[src/rtl/conv_weight_loader.sv]
// conv_weight_loader: streams KERNEL_SIZE*KERNEL_SIZE signed weights from a valid/ready source onto the PE weight-write bus
//
// Ports:
//   clk, rst_n          clock, asynchronous active-low reset
//   i_start             begin a load (only honoured in IDLE)
//   i_abort             cancel an in-progress load (only effective in LOAD)
//   s_valid/s_ready/s_w weight beat handshake and data
//   o_w_en/o_addr/o_w   registered PE write strobe, address and data
//   o_busy              high while loading
//   o_done              one-cycle pulse once the last weight is written
//   o_checksum          running signed sum of accepted weights (only with WLOAD_CHECKSUM_EN)
//
// Optional feature macro: WLOAD_CHECKSUM_EN
module conv_weight_loader #(
    parameter int KERNEL_SIZE = 5,
    parameter int WEIGHT_BW   = 8,
    parameter int ADDR_BW     = 5,
    parameter int BASE_ADDR   = 0
) (
    input  logic                        clk,
    input  logic                        rst_n,
    input  logic                        i_start,
    input  logic                        i_abort,
    input  logic                        s_valid,
    input  logic signed [WEIGHT_BW-1:0] s_w,
    output logic                        s_ready,
    output logic                        o_w_en,
    output logic        [ADDR_BW-1:0]   o_addr,
    output logic signed [WEIGHT_BW-1:0] o_w,
    output logic                        o_busy,
    output logic                        o_done
`ifdef WLOAD_CHECKSUM_EN
    ,
    output logic signed [WEIGHT_BW+ADDR_BW-1:0] o_checksum
`endif
);
    localparam int N  = KERNEL_SIZE * KERNEL_SIZE;
    localparam int CW = $clog2(N + 1);
    localparam logic [CW-1:0] LAST = CW'(N - 1);

    typedef enum logic [1:0] {IDLE, LOAD, DONE} state_t;

    state_t        state, next;
    logic [CW-1:0] cnt;
    logic          accept;
    logic          start_load;

    assign accept     = s_valid && s_ready;
    assign start_load = (state == IDLE) && i_start;

    always_ff @(posedge clk or negedge rst_n) begin
        if (!rst_n) state <= IDLE;
        else        state <= next;
    end

    // Abort takes priority over a same-cycle beat by withholding s_ready.
    always_comb begin
        next    = state;
        s_ready = 1'b0;
        o_busy  = 1'b0;
        o_done  = 1'b0;
        case (state)
            IDLE: next = i_start ? LOAD : IDLE;
            LOAD: begin
                s_ready = !i_abort;
                o_busy  = 1'b1;
                next    = i_abort ? IDLE : (s_valid && cnt == LAST) ? DONE : LOAD;
            end
            DONE: begin
                o_done = 1'b1;
                next   = IDLE;
            end
            default: next = IDLE;
        endcase
    end

    always_ff @(posedge clk or negedge rst_n) begin
        if (!rst_n) begin
            cnt    <= '0;
            o_w_en <= 1'b0;
            o_addr <= '0;
            o_w    <= '0;
        end else begin
            o_w_en <= accept;
            if (start_load) cnt <= '0;
            else if (accept) cnt <= cnt + 1'b1;
            if (accept) begin
                o_addr <= ADDR_BW'(BASE_ADDR) + ADDR_BW'(cnt);
                o_w    <= s_w;
            end
        end
    end

`ifdef WLOAD_CHECKSUM_EN
    always_ff @(posedge clk or negedge rst_n) begin
        if (!rst_n)          o_checksum <= '0;
        else if (start_load) o_checksum <= '0;
        else if (accept)     o_checksum <= o_checksum + {{ADDR_BW{s_w[WEIGHT_BW-1]}}, s_w};
    end
`endif
endmodule

[config.mk]
export PLATFORM = asap7
export DESIGN_NAME = conv_weight_loader
export DESIGN_NICKNAME = d
export VERILOG_FILES = /design/src/rtl/conv_weight_loader.sv
export SDC_FILE = /design/constraint.sdc
export NUM_CORES = 1
export LEC_CHECK = 0
export ABC_AREA = 1
export BUFFER_PORTS_ARGS = -buffer_cell BUFx2_ASAP7_75t_R
export CORE_MARGIN = 1.2
export CORE_UTILIZATION = 53
export CORNER = BC
export CTS_CLUSTER_DIAMETER = 40
export CTS_CLUSTER_SIZE = 28
export DETAILED_ROUTE_END_ITERATION = 7
export GPL_TIMING_DRIVEN = 0
export PLACE_DENSITY_LB_ADDON = 0.05
export SYNTH_ARGS = -nofsm -noshare
export SYNTH_HDL_FRONTEND = slang
export SYNTH_SLANG_ARGS = --single-unit
[constraint.sdc]
# times in ps, capacitances in fF
create_clock -name clk -period 180 [get_ports clk]
set_input_delay 18 -clock clk [delete_from_list [all_inputs] [get_ports clk]]
set_output_delay 18 -clock clk [all_outputs]
set_load 1 [all_outputs]
# Word level (Yosys, flattened, before mapping)
# Cells that the tools add are included.
# classes
n_addsub,1
n_eq_ne,3
mux,9
reduce_logical,6
# ops
op,count
$mux W5,2
$add A5 B1 Y5 const B,1
$eq A5 B5 Y1 const B,1
$mux W1,4
$mux W2,2
$pmux W2 S2,1
$logic_and A1 B1 Y1,3
$eq A2 B1 Y1 const B,1
$eq A2 B2 Y1 const B,1
$logic_not A2 Y1,1
$reduce_bool A2 Y1,1
$logic_not A1 Y1,1
# word_totals
reg_bits,21
word_cells,24

# Logic depth before layout (Yosys ltp)
# Gate-level depths: netlist of the first run.
# logic_depth
ltp_word,5
ltp_mapped,7

# Worst setup path after synthesis of the first run
# No wires, ideal clock.
# synth_timing
path_kind,register to register
startpoint,register state[0]
endpoint,register o_addr[2]
arrival_ps,142.9
t_required_ps,165.3
path_slack_ps,22.4
path_stages_with_launch,8
period_less_slack_ps,157.6
cell_sequence,DFFASRHQNx1 > INVx1 > AND3x1 > BUFx6f > NAND2x2 > BUFx6f > NOR2x1 > AO21x1
# synth_between
elab_chain_cells,3
# synth_rtl
element,line_no,text
from (decl),43,"state_t state, next;"
from (signal assigned),53,else state <= next;
$eq A2 B1 Y1,62,case (state)
$mux W1,62,
net s_ready,26,"output logic s_ready,"
$logic_and A1 B1 Y1,48,assign accept = s_valid && s_ready;
to (signal assigned),88,o_addr <= ADDR_BW'(BASE_ADDR) + ADDR_BW'(cnt);
to (decl),28,"output logic [ADDR_BW-1:0] o_addr,"
# The timed path passes the listed nets, and every way through them passes these cells.
# A chain may end at the register's enable or synchronous reset.

# Worst setup path after layout of the first run
# layout_timing
startpoint,register state[0]
endpoint,output s_ready
# layout_between
elab_chain_cells,2
# layout_rtl
element,line_no
$eq A2 B1 Y1,62
$mux W1,62
to (decl),26
# No other way between the ends.

==> results of run 1 <==
cell usage after synthesis:
master       number
INVx1            22
DFFASRHQNx1      21
NOR2x1           17
AO21x1           14
AND3x1            4
NAND2x1           4
OAI21x1           4
AOI21x1           3
BUFx6f            3
AND2x2            2
NOR3x1            2
AND4x1            1
AO21x2            1
BUFx12f           1
BUFx2             1
INVx3             1
NAND2x2           1
NAND3x1           1
NOR2x2            1
OA21x2            1
TIEHIx1           1
XOR2x2            1
power breakdown:
| part | leakage [nW] | switching (mW) | internal (mW) |
|---|---|---|---|
| combinational | 7.01 | 0.0753 | 0.0837 |
| clock | 0.174 | 0.0507 | 0.0298 |
| sequential | 2.27 | 0.0225 | 0.174 |
cell type report:
class                   count  area (um2)  share of cell area, %
inverters                  23        1.04                   5.01
multi-input cells          57        5.64                   27.3
repair buffers             40        2.93                   14.2
flip-flops and latches     21        7.96                   38.5
clock buffers               4       0.292                   1.41
well taps                  38        1.11                   5.36
plain buffers               5       0.773                   3.74
tie cells                  21       0.919                   4.45
registers in the layout, summed over array words and instances, names as in the netlist:
register / cells
o_w_en: 1
o_addr: 5
cnt: 5
state: 2
o_w: 8
worst max-delay path by stage:
stage	startpoint	end	slack, ps	cells past startpoint
floorplan	state[0]$_DFF_PN0_	o_addr[2]$_DFFE_PN0P_	22	7
global placement	state[0]$_DFF_PN0_	o_addr[2]$_DFFE_PN0P_	17	7
detailed placement	state[0]$_DFF_PN0_	o_addr[2]$_DFFE_PN0P_	17	7
CTS	state[0]$_DFF_PN0_	s_ready	5	4
global route	state[0]$_DFF_PN0_	s_ready	10	4
finish	state[0]$_DFF_PN0_	s_ready	17	4
per-stage QoR:
stage	utilization [%]	hold slack [ps]	area, um2
final	75.3	5.63	20.7
after global routing	75.3	3.96	20.7
after CTS	74.7	1.32	20.5
after detailed placement	71.3	28.8	19.6
after global placement	71.3	29.0	19.6
after floorplan	-	1.10	16.3
cells by family after synthesis:
| family | Yosys count | synth area share, % |
|---|---|---|
| and+or+nand+nor | 33 | 20.9 |
| DFF | 21 | 51.5 |
| AOI/OAI and AO/OA | 23 | 14.5 |
| other | 1 | 0.283 |
| buffers and inverters | 28 | 11.7 |
| xor gates and xnor gates | 1 | 1.04 |
metal layers:
metal / global-route usage [%] / wire length [um] / part of all wire [%]
M2: 11.4 / 91 / 35
M7: 0 / 0 / 0
M6: 0 / 0 / 0
M5: 2.54 / 15 / 5.8
M4: 2.55 / 30 / 12
M3: 10.8 / 121 / 47
critical path, cell delays in order, from the launching register on:
cell,delay (ps)
DFFASRHQNx1,47
INVx1,13
AND3x1,21
BUFx6f,15
BUFx2,14
what timing repair did:
| item | in CTS | in global routing |
|---|---|---|
| setup buffers | 0 | 1 |
| hold buffers | 9 | 1 |
| endpoints found under the setup margin | 0 | 1 |
| endpoints found under the hold margin | 29 | 1 |
==> results.tsv, run 1 <==
metric	value	unit
run status	complete, no violations	
placed wire-length estimate	200	um
layout cell share with drive strength beyond 1	33.3	%
clock buffer depth	2	
RSZ-0062 raised after global routing	no	
R2R Path Start	state[1]$_DFF_PN0_	
Worst Setup Path Type	flop to primary output	
Max-slew headroom	78.6	%
synthesis-to-layout area growth	33.7	%
Setup Skew	2.45	ps
num ports	30	
Worst Hold Class	input port to flop	
Final ANT Viol Nets	0	
first-pass GRT wire length	437	um
drt wl/cell	1.23	um
VDD IR max	9110	uV
CP Max Fanout	5	
Tmin final	163	ps
port bufs	29	
synth top area cells	DFFASRHQNx1 52%, NOR2x1 9.6%, AO21x1 7.9%, INVx1 6.2%, OAI21x1 3.0%	
H-tree levels	1	
via/cell ratio	5.03	
Post-Synthesis Cells	107	
Initial Utilization	56.4	%
Total Routing Usage GR	5.53	%
Crit path arrival time	145	ps
Core Region	27.4	um2
FF-to-FF path depth	7	
endpoints failing hold	0	
Static Leak	9.46	nW
number of synthesized register bits	21	
vias in the first global route	1023	
antenna cells	0	
via count	1052	
Pins Over Slew Limit	0	
R2R setup slack	22	ps
fillcell total	152	
worst skew pair latency	34	ps
Synth cell types	22	
DR pass1 iterations	2	
synth warn	1	
# Max-Cap Violations	0	
final setup fails	0	
Post-route DRC	0	
Final Power	436	uW
WP data required	162	ps
Final Worst Setup Slack	16.9	ps
Worst Hold End	o_w[3]$_DFFE_PN0P_	
PostCTS Resize Cnt	0	
Avg Inst Size Synth	0.144	um2
register area share after synthesis	51.5	%
die width	7.80	um
# rows	19	
post-synth top area cell	DFFASRHQNx1	
most common cell after layout, fill and taps aside	BUFx2	
clk root buf	BUFx2	
power density over the cells	21100	nW/um2
TritonCTS clock tree	built	
cell total after placement	194	
worst slack, placed	16.7	ps
post-synth top area share	51.5	%
Die ar.	60.8	um2
WHS Path Cells	3	
Setup Total Neg Slack	0	ps
final net count	185	
f_max	6.13	GHz
Die Y	7.80	um
clock sink count	21	
Slew @ Worst Pin	68.4	ps
largest net degree at the start of global routing	22	
Worst R2R End	o_w[6]$_DFFE_PN0P_	
Num CTS Buffers	3	
min-delay src	s_w[3]	
Initial DRC Count	18	
drt total wl	258	um
Startpoint Class	flop	
most frequent cells in the layout	44 x BUFx2, 22 x INVx1, 21 x DFFASRHQNx1, 21 x TIEHIx1, 17 x NOR2x1	
Critical Path Sink Type	primary output	
Worst-path clk slew	25	ps
final worst-path cycle share	90.6	%
gpl congestion	0.487	
Post-Syn Area	15.5	um2
post-route insts no fill	209	
global route overflow	0	
Power figures use the tool's default switching activity.
==> run 2, diff against run 1 <==
CORE_ASPECT_RATIO = 1.75   (was default)
CORE_UTILIZATION = 46   (was 53)
==> results.tsv, run 2 (same netlist as run 1, synthesis figures left out) <==
metric	value	unit
run status	complete, no violations	
synthesis-to-layout area growth	37.2	%
max reg flops	8	
Static Leak	9.49	nW
clock buffer depth	2	
Crit path arrival time	156	ps
Core Region	31.5	um2
port bufs	29	
register with the most flip-flops	o_w	
final net count	186	
worst path bufs/invs	3	
PostCTS Resize Cnt	0	
Die ar.	68.3	um2
critical path, cell by cell	INVx1, AND3x1, BUFx6f, BUFx2	
largest delay contributor family on the critical path	flip-flops	
Post-route DRC	0	
Pins Over Slew Limit	0	
Setup Total Neg Slack	0	ps
via/cell ratio	4.73	
fillcell total	201	
# Max-Cap Violations	0	
clk root buf	BUFx2	
power density over the cells	20600	nW/um2
Worst-path clk slew	26	ps
via count	1070	
most common cell after layout, fill and taps aside	BUFx2	
WHS Path Cells	3	
max incr delay on CP	55	ps
f_max	5.75	GHz
FF-to-FF path depth	7	
Slew @ Worst Pin	64.8	ps
Critical Path Sink Type	primary output	
WP data required	162	ps
DR pass1 iterations	2	
worst skew pair latency	34	ps
global route overflow	0	
Final Power	437	uW
drt total wl	272	um
Final ANT Viol Nets	0	
antenna cells	0	
Max-slew headroom	79.8	%
H-tree levels	1	
Tmin final	174	ps
Num CTS Buffers	3	
Crit-path slowest cell	DFFASRHQNx1	
endpoints failing hold	0	
vias in the first global route	980	
Worst Hold Class	input port to flop	
largest net degree at the start of global routing	21	
Startpoint Class	flop	
first-pass GRT wire length	442	um
TritonCTS clock tree	built	
clock sink count	21	
VDD IR max	5380	uV
Total Routing Usage GR	5.20	%
final worst-path cycle share	96.6	%
final setup fails	0	
RSZ-0062 raised after global routing	no	
die width	6.78	um
Die Y	10.1	um
Initial Utilization	49.1	%
layout cell share with drive strength beyond 1	33.7	%
largest registers	o_w x8, cnt x5, o_addr x5	
num ports	30	
CP Max Fanout	5	
drt wl/cell	1.20	um
gpl congestion	0.475	
placed wire-length estimate	212	um
# rows	27	
Worst Setup Path Type	flop to primary output	
Setup Skew	3.51	ps
Initial DRC Count	17	
Crit path depth	4	
most frequent cells in the layout	45 x BUFx2, 22 x INVx1, 21 x DFFASRHQNx1, 21 x TIEHIx1, 17 x NOR2x1	
==> run 2: layout make-up <==
| class | instances | area (um2) | share of cell area, % |
|---|---|---|---|
| buffer | 5 | 0.773 | 3.65 |
| clock buffer | 4 | 0.292 | 1.38 |
| inverter | 23 | 1.04 | 4.88 |
| multi-input combinational | 57 | 5.64 | 26.6 |
| sequential | 21 | 7.96 | 37.6 |
| tap | 54 | 1.57 | 7.43 |
| tie | 21 | 0.919 | 4.33 |
| timing repair buffer | 41 | 3.00 | 14.2 |
==> run 2: repair_timing <==
action,CTS,global route
setup buffers,0,1
hold buffers,11,0
endpoints found under the setup margin,0,1
hold endpoints to repair,29,0
==> run 2: metal layers <==
metal	routed length (um)	track usage, %	part of all wire, %	up-vias
M1	-	-	-	432
M2	87	9.49	32	576
M3	149	11.3	55	43
M4	21	1.87	7.7	19
M5	14	2.54	5.1	0
M6	0	0	0	0
M7	0	0	0	-
==> run 2: tightest hold or removal path: cells and delay by family <==
family	cells	cell delay, ps
buffers and inverters	2	22
AO/OA/AOI/OAI	1	14
==> run 2: path summary, 6_finish.rpt <==
check                                      start                     to  slack [ps]
hold / removal                            s_w[0]     o_w[0]$_DFFE_PN0P_           5
setup / recovery              state[0]$_DFF_PN0_                s_ready           6
min in group asynchronous                  rst_n     o_w[3]$_DFFE_PN0P_          10
max in group asynchronous                  rst_n     state[1]$_DFF_PN0_         127
setup reg to reg              state[0]$_DFF_PN0_  o_addr[4]$_DFFE_PN0P_          11
hold reg to reg            o_addr[2]$_DFFE_PN0P_  o_addr[2]$_DFFE_PN0P_          48
==> run 2: report_power, final <==
group          switching [mW]  internal (mW)
Clock                  0.0515         0.0298
Combinational          0.0754         0.0840
Sequential             0.0227          0.174
==> run 2: stage by stage <==
step / hold slack, ps / worst slack, ps / instances / cell area (um2) / utilization, %
2_1_floorplan: 1.10 / 22.4 / 127 / 16.3 / -
3_3_place_gp: 27.7 / 17.0 / 210 / 20.0 / 63.6
3_5_place_dp: 28.6 / 16.1 / 210 / 20.0 / 63.6
4_1_cts: 4.73 / 3.55 / 225 / 21.1 / 67.0
5_1_grt: 2.39 / 0.447 / 226 / 21.2 / 67.3
6_report: 5.00 / 6.15 / 226 / 21.2 / 67.3
==> run 3, diff against run 2 <==
--- a/config.mk
+++ b/config.mk
@@ -17,4 +17,5 @@
 export GPL_TIMING_DRIVEN = 0
 export PLACE_DENSITY_LB_ADDON = 0.05
+export SETUP_SLACK_MARGIN = 2.0
 export SYNTH_ARGS = -nofsm -noshare
 export SYNTH_HDL_FRONTEND = slang
==> constraint.sdc (replaced) <==
# times in ps, capacitances in fF
create_clock -name clk -period 180 [get_ports clk]
set_input_delay 36 -clock clk [delete_from_list [all_inputs] [get_ports clk]]
set_output_delay 36 -clock clk [all_outputs]
set_load 1 [all_outputs]
==> results.tsv, run 3 (same netlist as run 1, synthesis figures left out) <==
metric	value	unit
run status	complete, no violations	
num ports	30	
Slew @ Worst Pin	67.6	ps
Worst-path clk slew	26	ps
first-pass GRT wire length	448	um
drt total wl	276	um
Crit-path slowest cell	DFFASRHQNx1	
clock buffer depth	2	
WP data required	144	ps
critical path, cell by cell	INVx1, AND3x1, BUFx6f	
largest net degree at the start of global routing	22	
antenna cells	0	
global route overflow	0	
layout cell share with drive strength beyond 1	29.6	%
max reg flops	8	
Setup Skew	3.56	ps
# Max-Cap Violations	0	
Initial Utilization	49.1	%
final setup fails	0	
synthesis-to-layout area growth	32.6	%
final net count	176	
worst slack, placed	16.1	ps
register with the most flip-flops	o_w	
H-tree levels	1	
DR pass1 iterations	4	
Num CTS Buffers	3	
CP Max Fanout	3	
Static Leak	9.11	nW
VDD IR max	5880	uV
WL M3	155	um
placed wire-length estimate	212	um
placed cell areas	20.0	um2
vias in the first global route	958	
worst skew pair latency	34	ps
cell area after layout	20.5	um2
M2 wire length	89	um
Pins Over Slew Limit	0	
M4 WL post-DR	19	um
Reg area	7.96	um2
largest registers	o_w x8, cnt x5, o_addr x5	
power density over the cells	21200	nW/um2
Worst Setup Path Type	flop to primary output	
endpoints failing hold	0	
clk root buf	BUFx2	
final worst-path cycle share	95.9	%
FF-to-FF path depth	7	
Post-route DRC	0	
multi-input logic area	5.64	um2
clock sink count	21	
Total Routing Usage GR	5.31	%
most frequent cells in the layout	33 x BUFx2, 22 x INVx1, 21 x DFFASRHQNx1, 21 x TIEHIx1, 17 x NOR2x1	
most common cell after layout, fill and taps aside	BUFx2	
Die Y	10.1	um
Startpoint Class	flop	
# hold bufs at CTS	0	
Max-slew headroom	78.9	%
Die ar.	68.3	um2
port bufs	29	
via/cell ratio	4.78	
Final ANT Viol Nets	0	
Worst R2R End	o_addr[4]$_DFFE_PN0P_	
R2R setup slack	9	ps
gpl congestion	0.475	
TritonCTS clock tree	built	
fillcell total	202	
# rows	27	
via count	1032	
largest delay contributor family on the critical path	flip-flops	
RSZ-0062 raised after global routing	no	
Crit path arrival time	137	ps
Initial DRC Count	12	
drt wl/cell	1.28	um
Tmin final	173	ps
worst path bufs/invs	2	
Core Region	31.5	um2
Critical Path Sink Type	primary output	
Worst Hold Class	input port to asynchronous set/reset pin	
die width	6.78	um
f_max	5.80	GHz
R2R Path Start	state[0]$_DFF_PN0_	
Final Worst Setup Slack	7.45	ps
max incr delay on CP	50	ps
[run 3: final cells by class]
class | instances | area share, %
Tie cell | 21 | 4.48
Tap cell | 54 | 7.68
Inverter | 23 | 5.05
Buffer | 4 | 3.06
Clock buffer | 4 | 1.42
Sequential cell | 21 | 38.8
Multi-Input combinational cell | 57 | 27.5
Timing Repair Buffer | 32 | 11.9
[run 3: layer usage]
metal	vias to the layer above	track usage, %	part of all wire [%]
M4	19	1.74	6.9
M6	0	0	0
M7	-	0	0
M2	555	9.55	32
M5	0	2.42	4.3
M3	46	11.9	56
M1	412	-	-
[run 3: through the flow]
stage | hold WS, ps | utilization, % | setup TNS, ps | instances | power, mW
CTS | 6.40 | 65.3 | -10.1 | 216 | 0.439
global route | 3.42 | 65.1 | 0 | 216 | 0.454
finish | 6.11 | 65.1 | 0 | 216 | 0.435
detailed placement | 46.6 | 63.6 | 0 | 210 | 0.354
global placement | 45.7 | 63.6 | 0 | 210 | 0.352
floorplan | 19.1 | - | 0 | 127 | 0.303
[run 3: timing repair]
action | CTS | global route
setup endpoints to repair | 1 | 7
pin swaps | 1 | 1
setup buffers | 2 | 1
gates resized for setup | 2 | 0
[run 3: worst max path at each step]
stage / cells past startpoint / end / slack [ps] / startpoint
2_1_floorplan: 7 / o_addr[2]$_DFFE_PN0P_ / 22 / state[0]$_DFF_PN0_
3_3_place_gp: 7 / o_addr[4]$_DFFE_PN0P_ / 17 / state[0]$_DFF_PN0_
3_5_place_dp: 7 / o_addr[4]$_DFFE_PN0P_ / 16 / state[0]$_DFF_PN0_
4_1_cts: 4 / s_ready / -6 / state[0]$_DFF_PN0_
5_1_grt: 3 / s_ready / 0.8 / state[0]$_DFF_PN0_
6_report: 3 / s_ready / 7 / state[0]$_DFF_PN0_
[run 3: power breakdown]
group / leakage [nW] / internal (mW) / switching [mW] / total [mW]
Sequential: 2.27 / 0.174 / 0.0220 / 0.196
Combinational: 6.67 / 0.0819 / 0.0757 / 0.158
Clock: 0.174 / 0.0298 / 0.0515 / 0.0813
